### src/rtl/contador_palabras.sv
// Word counters for output FIFOs 4..7 with a one-cycle registered read port.
// Each lane counts valid pops (pop & ~empty); reads are accepted only while IDLE.

module contador_palabras_lane #(
  parameter int CNT_W = 5
) (
  input  logic             clk,
  input  logic             reset,
  input  logic             init,
  input  logic             pop,
  input  logic             empty,
  input  logic             clr,
  output logic [CNT_W-1:0] cnt
);
  logic [CNT_W-1:0] cnt_q, cnt_d;
  logic             vpop;

  assign vpop = pop & ~empty;

  // init beats everything; a clear with a same-cycle pop leaves 1, not 0
  always_comb begin
    cnt_d = cnt_q;
    if (init)
      cnt_d = '0;
    else if (clr)
      cnt_d = vpop ? CNT_W'(1) : '0;
    else if (vpop)
      cnt_d = cnt_q + CNT_W'(1);
  end

  always_ff @(posedge clk or posedge reset)
    if (reset) cnt_q <= '0;
    else       cnt_q <= cnt_d;

  assign cnt = cnt_q;
endmodule

module contador_palabras #(
  parameter int CNT_W       = 5,
  parameter int CLR_ON_READ = 0
) (
  input  logic             clk,
  input  logic             reset,
  input  logic             init,
  input  logic             pop4,
  input  logic             pop5,
  input  logic             pop6,
  input  logic             pop7,
  input  logic             empty4,
  input  logic             empty5,
  input  logic             empty6,
  input  logic             empty7,
  input  logic             req,
  input  logic [1:0]       idx,
  input  logic             IDLE,
  output logic             valid_contador,
  output logic [CNT_W-1:0] contador_out
);
  typedef enum logic {WAIT = 1'b0, RESP = 1'b1} state_t;

  state_t                 state_q, state_d;
  logic [CNT_W-1:0]       out_q, out_d;
  logic [3:0]             pop_v, empty_v, clr;
  logic [3:0][CNT_W-1:0]  cnt;
  logic                   accept;

  assign pop_v   = {pop7, pop6, pop5, pop4};
  assign empty_v = {empty7, empty6, empty5, empty4};
  assign accept  = req & IDLE;

  always_comb begin
    clr = '0;
    if (CLR_ON_READ != 0 && accept) clr[idx] = 1'b1;
  end

  for (genvar g = 0; g < 4; g++) begin : g_lane
    contador_palabras_lane #(.CNT_W(CNT_W)) u_lane (
      .clk   (clk),
      .reset (reset),
      .init  (init),
      .pop   (pop_v[g]),
      .empty (empty_v[g]),
      .clr   (clr[g]),
      .cnt   (cnt[g])
    );
  end

  always_ff @(posedge clk or posedge reset)
    if (reset) begin
      state_q <= WAIT;
      out_q   <= '0;
    end else begin
      state_q <= state_d;
      out_q   <= out_d;
    end

  always_comb begin
    state_d = state_q;
    case (state_q)
      WAIT:    state_d = accept ? RESP : WAIT;
      RESP:    state_d = accept ? RESP : WAIT;
      default: state_d = WAIT;
    endcase
  end

  // Pre-edge count is returned; a read taken while init is high reports the cleared value
  always_comb begin
    valid_contador = (state_q == RESP);
    out_d          = (accept && !init) ? cnt[idx] : '0;
  end

  assign contador_out = out_q;
endmodule

### config.mk
export PLATFORM = ihp-sg13g2
export DESIGN_NAME = contador_palabras
export DESIGN_NICKNAME = d
export VERILOG_FILES = /design/src/rtl/contador_palabras.sv
export SDC_FILE = /design/constraint.sdc
export NUM_CORES = 1
export LEC_CHECK = 0
export BUFFER_PORTS_ARGS = -buffer_cell sg13g2_buf_2
export CORE_UTILIZATION = 51
export DETAILED_ROUTE_END_ITERATION = 10
export PLACE_DENSITY = 0.77
export SLEW_MARGIN = 10
export SYNTH_ARGS = -nofsm -noshare
export SYNTH_HDL_FRONTEND = slang
export SYNTH_SLANG_ARGS = --single-unit
### constraint.sdc
create_clock -name clk -period 1 [get_ports clk]
set_clock_uncertainty 0.2 [all_clocks]
set_input_delay 0.1 -clock clk [delete_from_list [all_inputs] [get_ports clk]]
set_output_delay 0.1 -clock clk [all_outputs]
set_load 0.005 [all_outputs]
Word-level counts from Yosys, hierarchy flattened --
Cells that the tools add are included.
Storage, ports and cells: bits in registers 26
Operators by class: $add $sub $neg 4, $lt $le $gt $ge 1, multiplexer cells 12, bitwise operators 9, reduce and logical (&&, ||, !) cells 6
Operator list (count):
- 5-bit two-way mux | 10
- 5-bit by 1-bit adder with 5-bit output, second input constant | 4
- 5-bit binary-select mux with 2-bit select | 1
- 2-bit nonzero test | 4
- 1-bit bitwise AND | 5
- 1-bit NOT | 4
- 2-bit by 3-bit < comparator with 1-bit output, second input constant | 1
- 1-bit logical AND | 1
- 1-bit zero test | 1
- 1-bit two-way mux | 1

Longest topological paths before layout --
Gate-level depths: netlist (run 1).
depth after elaboration 4, depth in mapped cells 3, depth with buffers taken out 3

Cells and area by module --
A second synthesis (run 1) with hierarchy kept.
Unflattened totals: cells, all modules 152, area, all modules 2601.8 um2
By module, submodules not included:
- contador_palabras_lane | times used 4, cells an instance 28, area an instance 480.8 um2
- contador_palabras | times used 1, cells an instance 40, area an instance 678.6 um2

Worst setup path after synthesis (run 1) --
Ideal clock, no wire load.
path kind flip-flop to flip-flop, start reg g_lane[3].u_lane.cnt_q[0], end reg g_lane[3].u_lane.cnt_q[4], data arrival time 0.673 ns, required time 0.678 ns, path slack 0.006 ns, stages on the path, launching flop included 4, buffers on the path 0, path through dfrbpq_1 -> nand3b_1 -> nor3_2 -> mux2_1
On the way: cells in the longest elaborated chain, start to end 3
RTL lines:
- from (decl) | RTL line 15 | logic [CNT_W-1:0] cnt_q, cnt_d;
- from (signal assigned) | RTL line 33 | else cnt_q <= cnt_d;
- 5-bit by 1-bit adder with 5-bit output | RTL line 28 | cnt_d = cnt_q + CNT_W'(1);
- 5-bit two-way mux | RTL line 27 | else if (vpop)
- 5-bit two-way mux | RTL line 23 | if (init)
No other way between the ends. The select of a mux whose other input is x is not followed. A chain may end at the register's enable or synchronous reset.

Worst setup path after layout (run 1) --
start in pop7, end reg g_lane[3].u_lane.cnt_q[2]
On the way: cells in the longest elaborated chain, start to end 2
RTL lines:
- from (decl) | RTL line 48 | input logic pop7,
- 1-bit bitwise AND | RTL line 18 | assign vpop = pop & ~empty;
- 2-bit nonzero test (no source line)
No other way between the ends.

==> metrics.md, run 1 <==
| Metric | Value |
|---|---|
| Clock Latency Late Sink | about 0.20 ns |
| Final slew viol count | 0 |
| Clock slew at reported path FFs | around 0.07 ns |
| Placer Congestion | roughly 0.47 |
| DR iter-0 viols | 65 |
| RSZ-0062 raised after global routing | true |
| Die area | roughly 11,000 sq um |
| Failing checks | negative setup slack |
| Largest delay contributor family on the critical path | buffers and inverters |
| RR Endpoint | g_lane[2].u_lane.cnt[4] |
| Flops & latches, synth | 26 |
| H-tree levels | 2 |
| Metal3 wire length | about 1800 microns |
| Wl on Metal2 | 2450 microns |
| TAP cells | 0 |
| CP max stage delay | about 0.40 ns |
| Arrival time worst endpoint | 0.89 ns |
| Lkg Pwr | between 100 and 150 nW |
| CTS tree | done |
| Status | finished with violations |
| Worst Setup End Kind | register |
| Die height | 104 microns |
| Initial Util | 0.549 |
| P&R area growth vs syn | 26.6% |
| CP max-delay cell | dlygate4sd3_1 |
| Count of final hold-check violations | 0 |
| GRT Residual Overflow | 0 |
| Capture point of the worst path | g_lane[3].u_lane.cnt[2] |
| Die width | a little over 100 microns |
| Yosys warns | 1 |
| DRC errors left | 0 |
| Non-Filler Instances | ~180 |
| Period utilization | 1.02 |
| Syn avg cell area | a little under 20 sq um |
| R2R depth | 3 |
| Syn_nets | 136 |
| Worst path cell trace | buf_2 -> nor2b_1 -> dlygate4sd3_1 -> nand4_1 -> a21oi_1 |
| Hold Crit Start | idx[1] |
| Commonest non-fill, non-tap cell in the layout | buf_2 |
| Max-fanout violation count | 0 |
| CTS Sinks | 26 |
| Share of layout cells above drive strength 1 | 0.229 |
| Vias in the first global route | 1,116 |
| Critical path startpoint | pop7 |
| Ports | 21 |
| Fin Setup TNS | -0.0163 ns |
| Placement Setup Slack | about 0.0021 ns |
| WL final | roughly 4400 microns |
| Flop-to-flop setup slack | 0.02 ns |
| MaxCap Viol Count | 0 |
| CTS buffer count | 5 |
| WL Metal4 | roughly 160 microns |
| Data required, critical path | 0.88 ns |
| Clock buffer depth | 2 |
| Largest net degree at the start of global routing | 9 |
| Worst-case hold slack | about 0.0099 ns |
| Most frequent cells in the layout | 30 x buf_2, 25 x dfrbpq_1, 16 x nor2_1 |
| Post-synthesis sequential area ratio | 0.530 |
| Overall Power | 1.93 mW |
| I/O Buffers | 20 |
| Bufs and invs on worst path | 2 |
| Worst vdd ir | 4.63 mV |
| CTS Root Cell | buf_2 |
| Levels on crit path | 5 |
| Crit Path Class | in2reg |
| Worst setup SP type | input port |
| WL per Instance | between 20 and 25 microns |
| Hold crit path type | in2reg |
| Slew margin rel. | 0.931 |
| # nets final | just under 200 |
| Antenna violations before repair | 0 |
| Netlist cell types | 17 |
| Number of diodes | 0 |
| Final antenna-violating net count | 0 |
| Post-layout min period | 1.02 ns |
| Synthesized area | 2400 sq um |
| Vias per Instance | slightly above 6 |
| Worst-path fanout max | 2 |
| Routed vias | around 1.1k |
| First-pass GRT wire length | between 7000 and 8000 microns |
| DPL Wire Length | between 3000 and 4000 microns |
| Final setup viols | 1 |
| Total global-route track usage | 0.0596 |
| DRT Pass-1 Iters | 4 |
| Origin of the critical flop-to-flop path | g_lane[2].u_lane.cnt[0] |
| Pwr per Cell Area | between 600 and 700 nW/um^2 |
| Placed Instances | 154 |
| Max frequency | approximately 980 MHz |
| Final worst setup slack | -0.0163 ns |
| # rows | 17 |
| Worst Max-Slew Pin Slew | roughly 0.17 ns |
| Highest routed layer | Metal4 |
| Core ar. | 4380 sq um |
| Cells after Synth | approximately 120 |
sequential cells by signal (all words and copies together) (netlist names):
signal and cells:
contador_out 5, valid_contador 1, g_lane.u_lane.cnt 20
cells by family (layout without fill, tap and decap cells):
group	Yosys count	count (layout)	share of synthesized area
buffers and inverters	11	69	0.0294
muxes	13	13	0.140
DFF	26	26	0.530
xor gates and xnor gates	8	8	0.0483
and+or+nand+nor	55	55	0.223
AOI/OAI and AO/OA	8	8	0.0302
how the worst min path moves through the flow:
stage	to	slack (ns)	depth (start not counted)
after CTS	contador_out[2]	-0.04	3
after detailed placement	valid_contador	0.07	2
after floorplan	valid_contador	-0.006	1
after global placement	valid_contador	0.06	2
after global routing	contador_out[2]	0.003	3
final	contador_out[2]	0.01	3
worst register-to-register path: stages, from the launching register on:
cell and delay, ns:
dfrbpq_1 0.20, nand3b_1 0.17, nor3_2 0.11, mux2_1 0.18
cells in the mapped netlist:
master	count	area, sq um
a21oi_1	4	36.3
and2_1	6	54.4
buf_1	2	14.5
buf_2	2	18.1
dfrbpq_1	26	1270
inv_1	7	38.1
mux2_1	8	145
mux4_1	5	191
nand2_1	4	29.0
nand3b_1	4	50.8
nand4_1	4	43.5
nor2_1	16	116
nor2b_1	13	118
nor3_2	6	98.0
o21ai_1	4	36.3
or3_1	2	25.4
xnor2_1	8	116
stage by stage:
stage | instance area (sq um) | utilization
after global placement | 2710 | 0.619
after global routing | 3040 | 0.695
after detailed placement | 2710 | 0.619
final | 3040 | 0.695
after CTS | 2910 | 0.664
after floorplan | 2400 | -
layout make-up:
cell class	instances	area (sq um)
Clock buffer	5	45.4
Clock inverter	2	10.9
Fill cell	204	1340
Inverter	7	38.1
Multi-Input combinational cell	84	1060
Sequential cell	26	1280
Timing Repair Buffer	55	611
repair_timing:
item,4_1_cts,5_1_grt
setup buffers,1,3
setup endpoints to repair,2,13
resized for setup,0,5
hold buffers,8,7
endpoints found under the hold margin,17,11
pin swaps,3,5
power by group:
part           switching, mW  internal [mW]
clock                  0.210          0.107
combinational         0.0793          0.112
sequential           0.00790           1.42
total                  0.297           1.64
routing by layer:
layer   vias up  GRT usage
Metal1      551          -
Metal2      509      0.163
Metal3       35     0.0862
Metal4        0          0
Metal5        -          0
No activity file was read; power rests on OpenSTA's default activity.
==> run 2, diff against run 1 <==
--- a/config.mk
+++ b/config.mk
@@ -9,6 +9,7 @@
 export CORE_UTILIZATION = 51
 export DETAILED_ROUTE_END_ITERATION = 10
 export PLACE_DENSITY = 0.77
+export REMOVE_ABC_BUFFERS = 1
 export SLEW_MARGIN = 10
 export SYNTH_ARGS = -nofsm -noshare
 export SYNTH_HDL_FRONTEND = slang
==> run 2 against run 1 <==
The flow finishes with violations (negative hold slack, negative setup slack). Final area decreased by 3.8%. Clock power fell by 1%. Worst setup slack got worse by 0.021 ns. Sequential share of layout area increased by 1.7 points. Non-clock buffer count down 6. First-iteration DRC count is 23% lower. Critical path depth unchanged. Via count down 10%. Utilization shrank 2.6 points. Sequential cell count is the same. Sequential power barely moved. Critical endpoint is now g_lane[0].u_lane.cnt[3].
==> metrics.md, run 2 (synthesized netlist as in run 1, its figures left out) <==
| Metric | Value |
|---|---|
| Final setup viols | 1 (unchanged) |
| Max reg flops | 20 (unchanged) |
| Clock slew at reported path FFs | 0.08 ns (about the same) |
| Post-layout min period | 1.04 ns (+0.0215 ns) |
| Bufs and invs on worst path | 2 (unchanged) |
| Flop-to-flop setup slack | 0.01 ns (about the same) |
| Final worst setup slack | -0.0378 ns (-0.0215 ns) |
| Dpl cell area | 2670 sq um (-1.6%) |
| R2R depth | 3 (unchanged) |
| Count of final hold-check violations | 3 (+3) |
| DPL Wire Length | 3030 microns (-0.61%) |
| Worst vdd ir | 2.57 mV (-44%) |
| DRT Pass-1 Iters | 4 (unchanged) |
| Crit Path Class | in2reg |
| I/O Buffers | 20 (unchanged) |
| Number of diodes | 0 (unchanged) |
| Max frequency | 964 MHz (-2.1%) |
| Largest net degree at the start of global routing | 9 (unchanged) |
| Worst-case hold slack | -0.0221 ns (-0.0320 ns) |
| MaxCap Viol Count | 0 (unchanged) |
| P&R area growth vs syn | 21.9% |
| CP max-delay cell | dlygate4sd3_1 |
| Worst setup SP type | input port |
| Pwr per Cell Area | 653 nW/um^2 (+2.8%) |
| Hold crit path type | in2reg |
| FILL cells | 224 (+9.8%) |
| Core ar. | 4380 sq um (unchanged) |
| WL final | 4050 microns (-8.4%) |
| Worst Max-Slew Pin Slew | 0.206 ns (+0.0323 ns) |
| Vias in the first global route | 1,031 (-7.6%) |
| CP max stage delay | 0.40 ns (about the same) |
| DR iter-0 viols | 50 (-23%) |
| GRT Residual Overflow | 0 (unchanged) |
| Initial Util | 0.549 (unchanged) |
| # rows | 17 (unchanged) |
| Hold Crit Start | pop5 |
| Commonest non-fill, non-tap cell in the layout | buf_2 |
| Worst path cell trace | buf_2 -> nor2b_1 -> dlygate4sd3_1 -> nand4_1 -> mux2_1 |
| Hold Path End | g_lane[1].u_lane.cnt[2] |
| TAP cells | 0 (unchanged) |
| Arrival time worst endpoint | 0.94 ns (+0.05 ns) |
| Vias per Instance | 5.68 (-7.1%) |
| Share of layout cells above drive strength 1 | 0.237 (+0.00794) |
| Finished Cell Area | 2930 sq um (-3.8%) |
| Clock buffer depth | 2 (unchanged) |
| Total global-route track usage | 0.0573 (-0.00234) |
| CTS Sinks | 26 (unchanged) |
| Max-fanout violation count | 0 (unchanged) |
| Placed Instances | 152 (-1.3%) |
| CTS buffer count | 5 (unchanged) |
| Hold Path Cell Cnt | 4 (+1) |
| Clock Latency Late Sink | 0.21 ns (about the same) |
| Lkg Pwr | 105 nW (+1.8%) |
| Placement Setup Slack | 0.0235 ns (+0.0214 ns) |
| H-tree levels | 2 (unchanged) |
| Die area | 10,700 sq um (unchanged) |
| WL per Instance | 23.4 microns (-5.2%) |
| RR Endpoint | g_lane[1].u_lane.cnt[3] |
| Final slew viol count | 0 (unchanged) |
| Placer Congestion | 0.471 (about the same) |
| Worst-path fanout max | 2 (unchanged) |
| Worst Setup End Kind | register |
| Antenna violations before repair | 0 (unchanged) |
| Largest delay contributor family on the critical path | buffers and inverters |
| Most frequent cells in the layout | 32 x buf_2, 24 x dfrbpq_1, 16 x nor2_1 |
| CTS tree | done |
| Ports | 21 (unchanged) |
| Data required, critical path | 0.90 ns (+0.02 ns) |
| CTS Root Cell | buf_2 |
| Period utilization | 1.04 (+0.0215) |
| RSZ-0062 raised after global routing | true |
| Die width | 104 microns (unchanged) |
| Origin of the critical flop-to-flop path | g_lane[1].u_lane.cnt[0] |
| DRC errors left | 0 (unchanged) |
| Status | finished with violations |
| # nets final | 188 (-3.1%) |
| Die height | 104 microns (unchanged) |
| First-pass GRT wire length | 6600 microns (-6.0%) |
| Routed vias | 983 (-10%) |
| Non-Filler Instances | 173 (-3.4%) |
| Failing checks | negative hold slack, negative setup slack |
| Slew margin rel. | 0.918 (-0.0129) |
| Final antenna-violating net count | 0 (unchanged) |
## run 2: changes by cell type in the layout (fill, tap and decap cells not counted), sizes merged
cell and delta:
dlygate4sd3 -4, buf -2
## run 2: what timing repair did
action,4_1_cts,5_1_grt
endpoints found under the setup margin,0,13
hold buffers,7,3
endpoints found under the hold margin,18,8
gates resized for setup,0,5
setup buffers,0,5
## run 2: tightest hold or removal path: stages
cell and delay, ns:
buf_2 0.06, nor2b_1 0.08, nand4_1 0.06, a21oi_1 0.06
## run 2: final cells by class
class | count | area [sq um] | share of cell area
sequential | 26 | 1280 | 0.436
inverter | 7 | 38.1 | 0.0130
clock inverter | 2 | 10.9 | 0.00372
multi-input combinational | 84 | 1060 | 0.363
clock buffer | 5 | 45.4 | 0.0155
timing repair buffer | 49 | 495 | 0.169
## run 2: worst max-delay path by stage
stage | start | end | slack (ns) | depth (start not counted)
3_5_place_dp | empty6 | g_lane[2].u_lane.cnt[4] | 0.02 | 4
6_report | pop4 | g_lane[0].u_lane.cnt[3] | -0.04 | 5
5_1_grt | g_lane[1].u_lane.cnt[0] | g_lane[1].u_lane.cnt[3] | -0.05 | 3
4_1_cts | g_lane[3].u_lane.cnt[0] | g_lane[3].u_lane.cnt[4] | 0.005 | 3
2_1_floorplan | g_lane[3].u_lane.cnt[0] | g_lane[3].u_lane.cnt[4] | 0.006 | 3
3_3_place_gp | empty6 | g_lane[2].u_lane.cnt[4] | 0.05 | 4
## run 2: per-stage QoR
stage	total power [mW]	setup TNS (ns)	util
4_1_cts	1.91	0	0.648
2_1_floorplan	1.53	0	-
6_report	1.91	-0.0378	0.669
3_5_place_dp	1.60	0	0.609
5_1_grt	1.98	-0.230	0.669
3_3_place_gp	1.59	0	0.609
## run 2: metal layers
metal | wire length (microns) | GRT usage | share of wire | vias to the layer above
Metal1 | - | - | - | 538
Metal2 | 2360 | 0.159 | 0.58 | 430
Metal3 | 1610 | 0.0805 | 0.40 | 12
Metal4 | 40 | 0 | 0.0099 | 3
Metal5 | 32 | 0 | 0.0079 | -
## run 2: where the power goes
group / internal [mW] / switching (mW)
logic: 0.0971 / 0.0762
clock network: 0.107 / 0.206
registers: 1.42 / 0.00753
total: 1.62 / 0.290
